### config.mk
export PLATFORM = asap7
export DESIGN_NAME = reg_bank_pc
export DESIGN_NICKNAME = d
export VERILOG_FILES = /design/src/rtl/reg_bank_pc_pkg.sv /design/src/rtl/reg_bank_pc_pc_next_calc.sv /design/src/rtl/reg_bank_pc.sv
export SDC_FILE = /design/constraint.sdc
export NUM_CORES = 1
export LEC_CHECK = 0
export ABC_AREA = 1
export BUFFER_PORTS_ARGS = -buffer_cell BUFx2_ASAP7_75t_R
export CAP_MARGIN = 20
export CORE_UTILIZATION = 35
export CORNER = WC
export DETAILED_ROUTE_END_ITERATION = 12
export GPL_ROUTABILITY_DRIVEN = 0
export PLACE_DENSITY = 0.64
export RECOVER_POWER = 25
export SLEW_MARGIN = 20
export SYNTH_ARGS = -nofsm -noshare
export SYNTH_HDL_FRONTEND = slang
export SYNTH_HIERARCHICAL = 1
export SYNTH_MINIMUM_KEEP_SIZE = 0
export SYNTH_SLANG_ARGS = --single-unit
### constraint.sdc
# times in ps, capacitances in fF
create_clock -name clk -period 5180 [get_ports clk]
set_input_delay 777 -clock clk [delete_from_list [all_inputs] [get_ports clk]]
set_output_delay 777 -clock clk [all_outputs]
set_load 1 [all_outputs]
### src/rtl/reg_bank_pc_pkg.sv
// rtl/reg_bank_pc_pkg.sv - shared constants and helpers for the register bank / PC
package reg_bank_pc_pkg;

  typedef logic [15:0] word_t;
  typedef logic [3:0]  reg_addr_t;

  // Architectural register indices
  localparam reg_addr_t REG_PC = 4'd0;
  localparam reg_addr_t REG_SP = 4'd1;
  localparam reg_addr_t REG_SR = 4'd2;
  localparam reg_addr_t REG_CG = 4'd3;

  // Status register flag positions
  localparam int SR_C = 0;
  localparam int SR_Z = 1;
  localparam int SR_N = 2;
  localparam int SR_V = 8;

  localparam word_t PC_STEP = 16'd2;

  // Signed word offset to byte displacement: sign-extend and scale by two
  function automatic word_t branch_disp(input logic [9:0] off);
    return {{5{off[9]}}, off, 1'b0};
  endfunction

endpackage

### src/rtl/reg_bank_pc_pc_next_calc.sv
// rtl/reg_bank_pc_pc_next_calc.sv - next-PC priority mux with branch adder
module pc_next_calc (
  input  logic [15:0] pc_q_i,
  input  logic        branch_en_i,
  input  logic [9:0]  pc_offset_i,
  input  logic        wr_pc_i,
  input  logic [15:0] wr_data_i,
  input  logic        pc_inc_i,
  input  logic        en_pc_2_i,
  output logic [15:0] pc_d_o
);
  import reg_bank_pc_pkg::*;

  // Branch beats an explicit PC write, which beats the sequential step; PC stays word aligned
  always_comb begin
    pc_d_o = pc_q_i;
    if (branch_en_i) begin
      pc_d_o = pc_q_i + branch_disp(pc_offset_i);
    end else if (wr_pc_i) begin
      pc_d_o = wr_data_i;
    end else if (pc_inc_i && en_pc_2_i) begin
      pc_d_o = pc_q_i + PC_STEP;
    end
    pc_d_o[0] = 1'b0;
  end

endmodule

### src/rtl/reg_bank_pc.sv
// rtl/reg_bank_pc.sv - register file with PC, SP, SR and constant generator
module reg_bank_pc #(
  parameter logic [15:0] RESET_VECTOR = 16'h0000,
  parameter logic [15:0] SP_INIT      = 16'h0400,
  parameter bit          BYPASS       = 1'b1
) (
  input  logic        clk,
  input  logic        rst,
  input  logic [3:0]  src_reg,
  input  logic [3:0]  dst_reg,
  input  logic [3:0]  wr_reg,
  input  logic        wr_en,
  input  logic [15:0] wr_data,
  input  logic        pc_inc,
  input  logic        en_pc_2,
  input  logic        branch_en,
  input  logic [9:0]  pc_offset,
  input  logic        flags_we,
  input  logic [3:0]  flags_in,
  output logic [15:0] src_data,
  output logic [15:0] dst_data,
  output logic [15:0] pc_out,
  output logic [15:0] sp_out,
  output logic [15:0] sr_out
);
  import reg_bank_pc_pkg::*;

  localparam logic [15:0] PC_RST = {RESET_VECTOR[15:1], 1'b0};
  localparam logic [15:0] SP_RST = {SP_INIT[15:1], 1'b0};

  logic [15:0] regs_q [16];
  logic [15:0] regs_d [16];
  logic [15:0] pc_d;
  logic [15:0] wr_store;
  logic        wr_pc;
  logic        wr_gp;

  assign wr_pc = wr_en && (wr_reg == REG_PC);
  assign wr_gp = wr_en && (wr_reg != REG_PC) && (wr_reg != REG_CG);

  // Value that a write actually commits: PC and SP are kept word aligned
  always_comb begin
    wr_store = wr_data;
    if (wr_reg == REG_PC || wr_reg == REG_SP) begin
      wr_store[0] = 1'b0;
    end
  end

  pc_next_calc u_pc_next (
    .pc_q_i      (regs_q[REG_PC]),
    .branch_en_i (branch_en),
    .pc_offset_i (pc_offset),
    .wr_pc_i     (wr_pc),
    .wr_data_i   (wr_data),
    .pc_inc_i    (pc_inc),
    .en_pc_2_i   (en_pc_2),
    .pc_d_o      (pc_d)
  );

  // Next state: PC from the priority mux, flags merged into SR, then explicit write overrides
  always_comb begin
    for (int i = 0; i < 16; i++) begin
      regs_d[i] = regs_q[i];
    end
    regs_d[REG_PC] = pc_d;
    if (flags_we) begin
      regs_d[REG_SR][SR_C] = flags_in[0];
      regs_d[REG_SR][SR_Z] = flags_in[1];
      regs_d[REG_SR][SR_N] = flags_in[2];
      regs_d[REG_SR][SR_V] = flags_in[3];
    end
    if (wr_gp) begin
      regs_d[wr_reg] = wr_store;
    end
    regs_d[REG_CG] = 16'h0000;
  end

  // Register storage; R3 is pinned to zero and optimises away
  always_ff @(posedge clk or posedge rst) begin
    if (rst) begin
      for (int i = 0; i < 16; i++) begin
        regs_q[i] <= 16'h0000;
      end
      regs_q[REG_PC] <= PC_RST;
      regs_q[REG_SP] <= SP_RST;
    end else begin
      for (int i = 0; i < 16; i++) begin
        regs_q[i] <= regs_d[i];
      end
    end
  end

  // Source read port with same-cycle write forwarding; suppressed during reset
  always_comb begin
    src_data = regs_q[src_reg];
    if (BYPASS && !rst && wr_en && (wr_reg == src_reg)) begin
      src_data = wr_store;
    end
    if (src_reg == REG_CG) begin
      src_data = 16'h0000;
    end
  end

  // Destination read port, same forwarding rules as the source port
  always_comb begin
    dst_data = regs_q[dst_reg];
    if (BYPASS && !rst && wr_en && (wr_reg == dst_reg)) begin
      dst_data = wr_store;
    end
    if (dst_reg == REG_CG) begin
      dst_data = 16'h0000;
    end
  end

  assign pc_out = regs_q[REG_PC];
  assign sp_out = regs_q[REG_SP];
  assign sr_out = regs_q[REG_SR];

endmodule

# Word level (Yosys, flattened, before mapping)
# Index checks and enable logic that the tools add are counted.
# W data, S select, Z words.
# word_totals
reg_bits	240
input_bits	49
output_inout_bits	80
# op_classes
addsub	2
n_lt_le_gt_ge	4
eq_ne	6
mux	20
bitwise	3
n_reduce_logical	12
# ops
cell	count
$bwmux W256	1
$mux W256	1
$mux W16	12
$bmux W16 S4	2
$demux W16 S4	1
$add A16 B16 Y16	1
$add A16 B2 Y16 const B	1
$ge A5 B5 Y1 const B	3
$not A4 Y5	3
$eq A4 B2 Y1 const B	2
$eq A4 B4 Y1	2
$logic_and A1 B1 Y1	8
$lt A5 B1 Y1 const B	1
$eq A4 B1 Y1 const B	1
$logic_not A4 Y1	1
$ne A4 B2 Y1 const B	1
$reduce_bool A4 Y1	1
$mux W3	1
$mux W1	2
$logic_not A1 Y1	1
$logic_or A1 B1 Y1	1

# Logic depth before layout (Yosys ltp)
# logic_depth
depth_word	7
ltp_mapped	12

# Cells and area by module
# The synthesis kept the hierarchy.
# modules_own_cells
module	instances	cells_each	area_per_inst_um2
reg_bank_pc	1	2095	272.719
pc_next_calc	1	250	26.346

# Least setup slack after synthesis
# OpenSTA, ideal clock, no wires.
# synth_timing
path_kind	input to output
start	input port dst_reg[1]
end	output port dst_data[0]
t_arrival_ps	1025.7
required_ps	4403.0
slack_ps	3377.3
path_stages	8
path_buffers	2
path_cell_list	BUFx3 > XOR2x1 > NOR2x1 > NAND3x2 > INVx6 > BUFx12f > NOR2x2 > AOI21x1
# synth_via
elab_chain_len	6
word_cells_on_any_way	9
classes_between	eq/ne: 2; mux: 5; bitwise: 1; reduce/logical: 1
# synth_lines
element	line_no	text
start: declaration	reg_bank_pc.sv:10	input logic [3:0] dst_reg,
$not A4 Y5 (implied by the code)	reg_bank_pc.sv:106	dst_data = regs_q[dst_reg];
$bmux W16 S4	reg_bank_pc.sv:106	
$mux W16 (implied by the code) (2 in a row)	reg_bank_pc.sv:106	
$mux W16	reg_bank_pc.sv:107	if (BYPASS && !rst && wr_en && (wr_reg == dst_reg)) begin
$mux W16 *	reg_bank_pc.sv:110	if (dst_reg == REG_CG) begin
end: declaration	reg_bank_pc.sv:21	output logic [15:0] dst_data,
# Every way passes the cells marked *; elsewhere a longest branch is shown, timed or not. The select of a mux whose other input is x is not followed.

# Worst setup path after layout
# layout_timing
start	input port dst_reg[0]
end	output port dst_data[3]
# The elaborated chain is that of the path after synthesis.

==> flow_summary_export.csv <==
group,metric,value,unit
grt,use_m4,2.95,%
worst_setup_path,rr_worst_depth,11,
cts,cts_setup_buffers,0,
placed_design,port_buffers,128,
worst_setup_path,crit_end,"dst_data[3]",
worst_setup_path,start_kind,"primary input",
final_layout,nNetsFinal,2605,
synth,synth_cell_type_count,45,
synth,yosys_warnings,33,
final_layout,fill_cells,4077,
final_layout,final_area,317,um2
cts,holdBufCountCts,0,
timing,setup_violations,0,
floorplanning,dieArea,975,um2
final_layout,fin_cells,2833,
timing,hold_viol,0,
drt,route.m4.wl,984,um
synth,synth_largest_area_cell,"DFFASRHQNx1",
timing,rsz0062_at_grt,"no",
synth,async_reset_ff_share,100,%
power_and_ir_drop,vdd_ir_drop_max,218,uV
worst_setup_path,startpoint,"dst_reg[0]",
synth,synth_top_area_share,30.4,%
synth,synthCells,2345,
placed_design,place_inst,2794,
synth,yosys_register_bits,240,
synth,synth-seq-area-share,30.4,%
final_layout,layout_common_cells,"441 x OAI21x1, 324 x AOI21x1, 279 x NAND2x1",
cts,cts_sinks,240,
timing,min_period,2163,ps
power_and_ir_drop,power.leakage,2.90,uW
drt,drc,0,
placed_design,placedInstanceArea,308,um2
grt,grt_pass1_vias,19600,
cts,cts_buffers,17,
floorplanning,die_w,31.2,um
run_status,status,"finished with violations",
hold_path,hold_path_class,"reg -> reg",
grt,grtUsagem2,22.3,%
drt,dr.pass1.iters,4,
final_layout,area_growth,6.05,%
synth,synthFlopType,"DFFASRHQNx1",
cts,root_buffer,"BUFx8",
worst_setup_path,crit_type,"in -> out",
final_layout,diodes,0,
grt,overflow,0,
synth,synth_area_per_cell,0.128,um2
timing,finalSetupTns,0,ps
grt,grt.m3_usage,21.6,%
worst_setup_path,path_max_fanout,50,
synth,netlist_area,299,um2
grt,gr-usage-all-layers,10.1,%
drt,wl_m3,4210,um
timing,tightest_slew,868,ps
power_and_ir_drop,p_total,180,uW
worst_setup_path,worstSetupEndpointType,"primary output",
timing,timing.hold.ws,82.3,ps
drt,drt-m2-wl,2760,um
power_and_ir_drop,power.density,567,nW/um2
grt,grt_pass1_wl,12000,um
final_layout,final_layout_size_suffix_gt1_share,16.4,%
floorplanning,die_h,31.2,um
cts,cts_buffer_depth,3,
worst_setup_path,r2r_slack,4642,ps
drt,vias,21900,
cts,htreeDepth,1,
run_status,violations,"capacitance limit, slew limit",
timing,finalMaxSlewViolations,123,
drt,viasPerCell,7.72,
final_layout,final_common_cell,"OAI21x1",
timing,fmax,462,MHz
cts,cts.clk_slew.worst_paths,22,ps
placed_design,dp_hpwl,6030,um
cts,ctsResizeCount,0,
job,max-cap-violations,1,
grt,grt_max_degree,71,
worst_setup_path,r2r_end,"pc_out[11]$_DFF_PP0_",
grt,grt_most_used_layer,"M2",
floorplanning,placementRows,107,
drt,drtIter0Drc,358,
floorplanning,start_util,35.5,%
cts,cts_tree,"built",
worst_setup_path,cp.arrival,1387,ps
worst_setup_path,worstPathRequired,4403,ps
drt,antenna_violating_nets_post_route,0,
timing,period_share,41.8,%
worst_setup_path,reg2reg_from,"pc_out[1]$_DFF_PP0_",
timing,clock_skew,5.98,ps
floorplanning,io_pins,129,
drt,wl,8220,um
timing,max-slew-margin-rel,-171,%
synth,yosys-top-cells-area,"DFFASRHQNx1 30%, OAI21x1 17%, AOI21x1 13%",
cts,clk_latency,123,ps
drt,routedWlPerCell,2.90,um
floorplanning,core_area,842,um2
## routing by layer
layer / vias up / share of wire (%)
M1: 7651 / -
M7: - / 0
M6: 0 / 0
M2: 12600 / 34
M3: 1507 / 51
M4: 144 / 12
M5: 0 / 3.2
## synthesized netlist by cell type (2+ instances only)
cell,n
BUFx2,119
BUFx3,52
NOR2x2,18
NAND2x1,279
INVx2,11
XNOR2x2,10
INVx1,255
AOI21x1,324
BUFx4,2
DFFASRHQNx1,240
NAND3x2,2
AO21x1,57
NAND3x1,24
OR3x1,25
BUFx6f,40
OAI21x1,441
OA21x2,29
NAND2x2,49
AND3x1,22
AND2x2,50
XOR2x1,3
BUFx12f,12
AO22x1,4
OR2x2,4
BUFx4f,10
XNOR2x1,2
AOI22x1,2
INVx3,3
XOR2x2,22
NOR2x1,218
AND4x1,2
## power breakdown
group | leakage (uW) | switching, uW | total (uW) | internal, uW
clock network | 0.139 | 16.2 | 36.4 | 20.1
registers | 0.559 | 9.20 | 59.6 | 49.8
logic | 2.20 | 49.3 | 83.9 | 32.4
total | 2.90 | 74.7 | 180 | 102
## stage by stage
step / setup WS [ps] / util (%)
detailed placement: 3047 / 36.6
finish: 3017 / 37.6
global placement: 3043 / 36.4
CTS: 3046 / 37.4
global route: 3004 / 37.6
floorplan: 2948 / -
## state kept, by name, indices dropped and copies added, names as in the netlist
name and cells:
pc_out 16, regs_q 192, sr_out 16, sp_out 16
## cells by family after synthesis
| family | synth area share (%) |
|---|---|
| xor gates and xnor gates | 2.01 |
| buffers and inverters | 12.0 |
| other | 0.0293 |
| AOI/OAI and AO/OA | 32.9 |
| DFF | 30.4 |
| and+or+nand+nor | 22.5 |
| adders and majority gates | 0.0683 |
## critical path, cell delays in order
cell     delay (ps)
BUFx8            57
BUFx6f           59
BUFx16f          42
BUFx16f          51
BUFx2           135
AND2x2           69
NOR2x1           20
OAI21x1          23
NAND2x1          26
NOR2x2           18
AOI21x1          17
BUFx2            34
## cell type report
class	instances	area [um2]	area share, %
multi-input combinational	1595	172	54.2
tie	241	10.5	3.32
sequential	240	91.0	28.7
inverter	272	12.4	3.90
clock buffer	26	6.37	2.01
tap	268	7.81	2.46
timing repair buffer	188	16.8	5.30
clock inverter	3	0.262	0.0828
## worst min-delay path by stage
stage                                    from  slack (ps)                   to  depth (start not counted)
after floorplan           sr_out[1]$_DFF_PP0_          79  sr_out[1]$_DFF_PP0_                          1
after global placement    sr_out[8]$_DFF_PP0_          81  sr_out[8]$_DFF_PP0_                          1
after detailed placement  sr_out[8]$_DFF_PP0_          83  sr_out[8]$_DFF_PP0_                          1
after CTS                 sr_out[8]$_DFF_PP0_          83  sr_out[8]$_DFF_PP0_                          1
after global routing      sr_out[1]$_DFF_PP0_          85  sr_out[1]$_DFF_PP0_                          1
final                     sr_out[1]$_DFF_PP0_          82  sr_out[1]$_DFF_PP0_                          1
No activity file was read; power rests on OpenSTA's default activity.
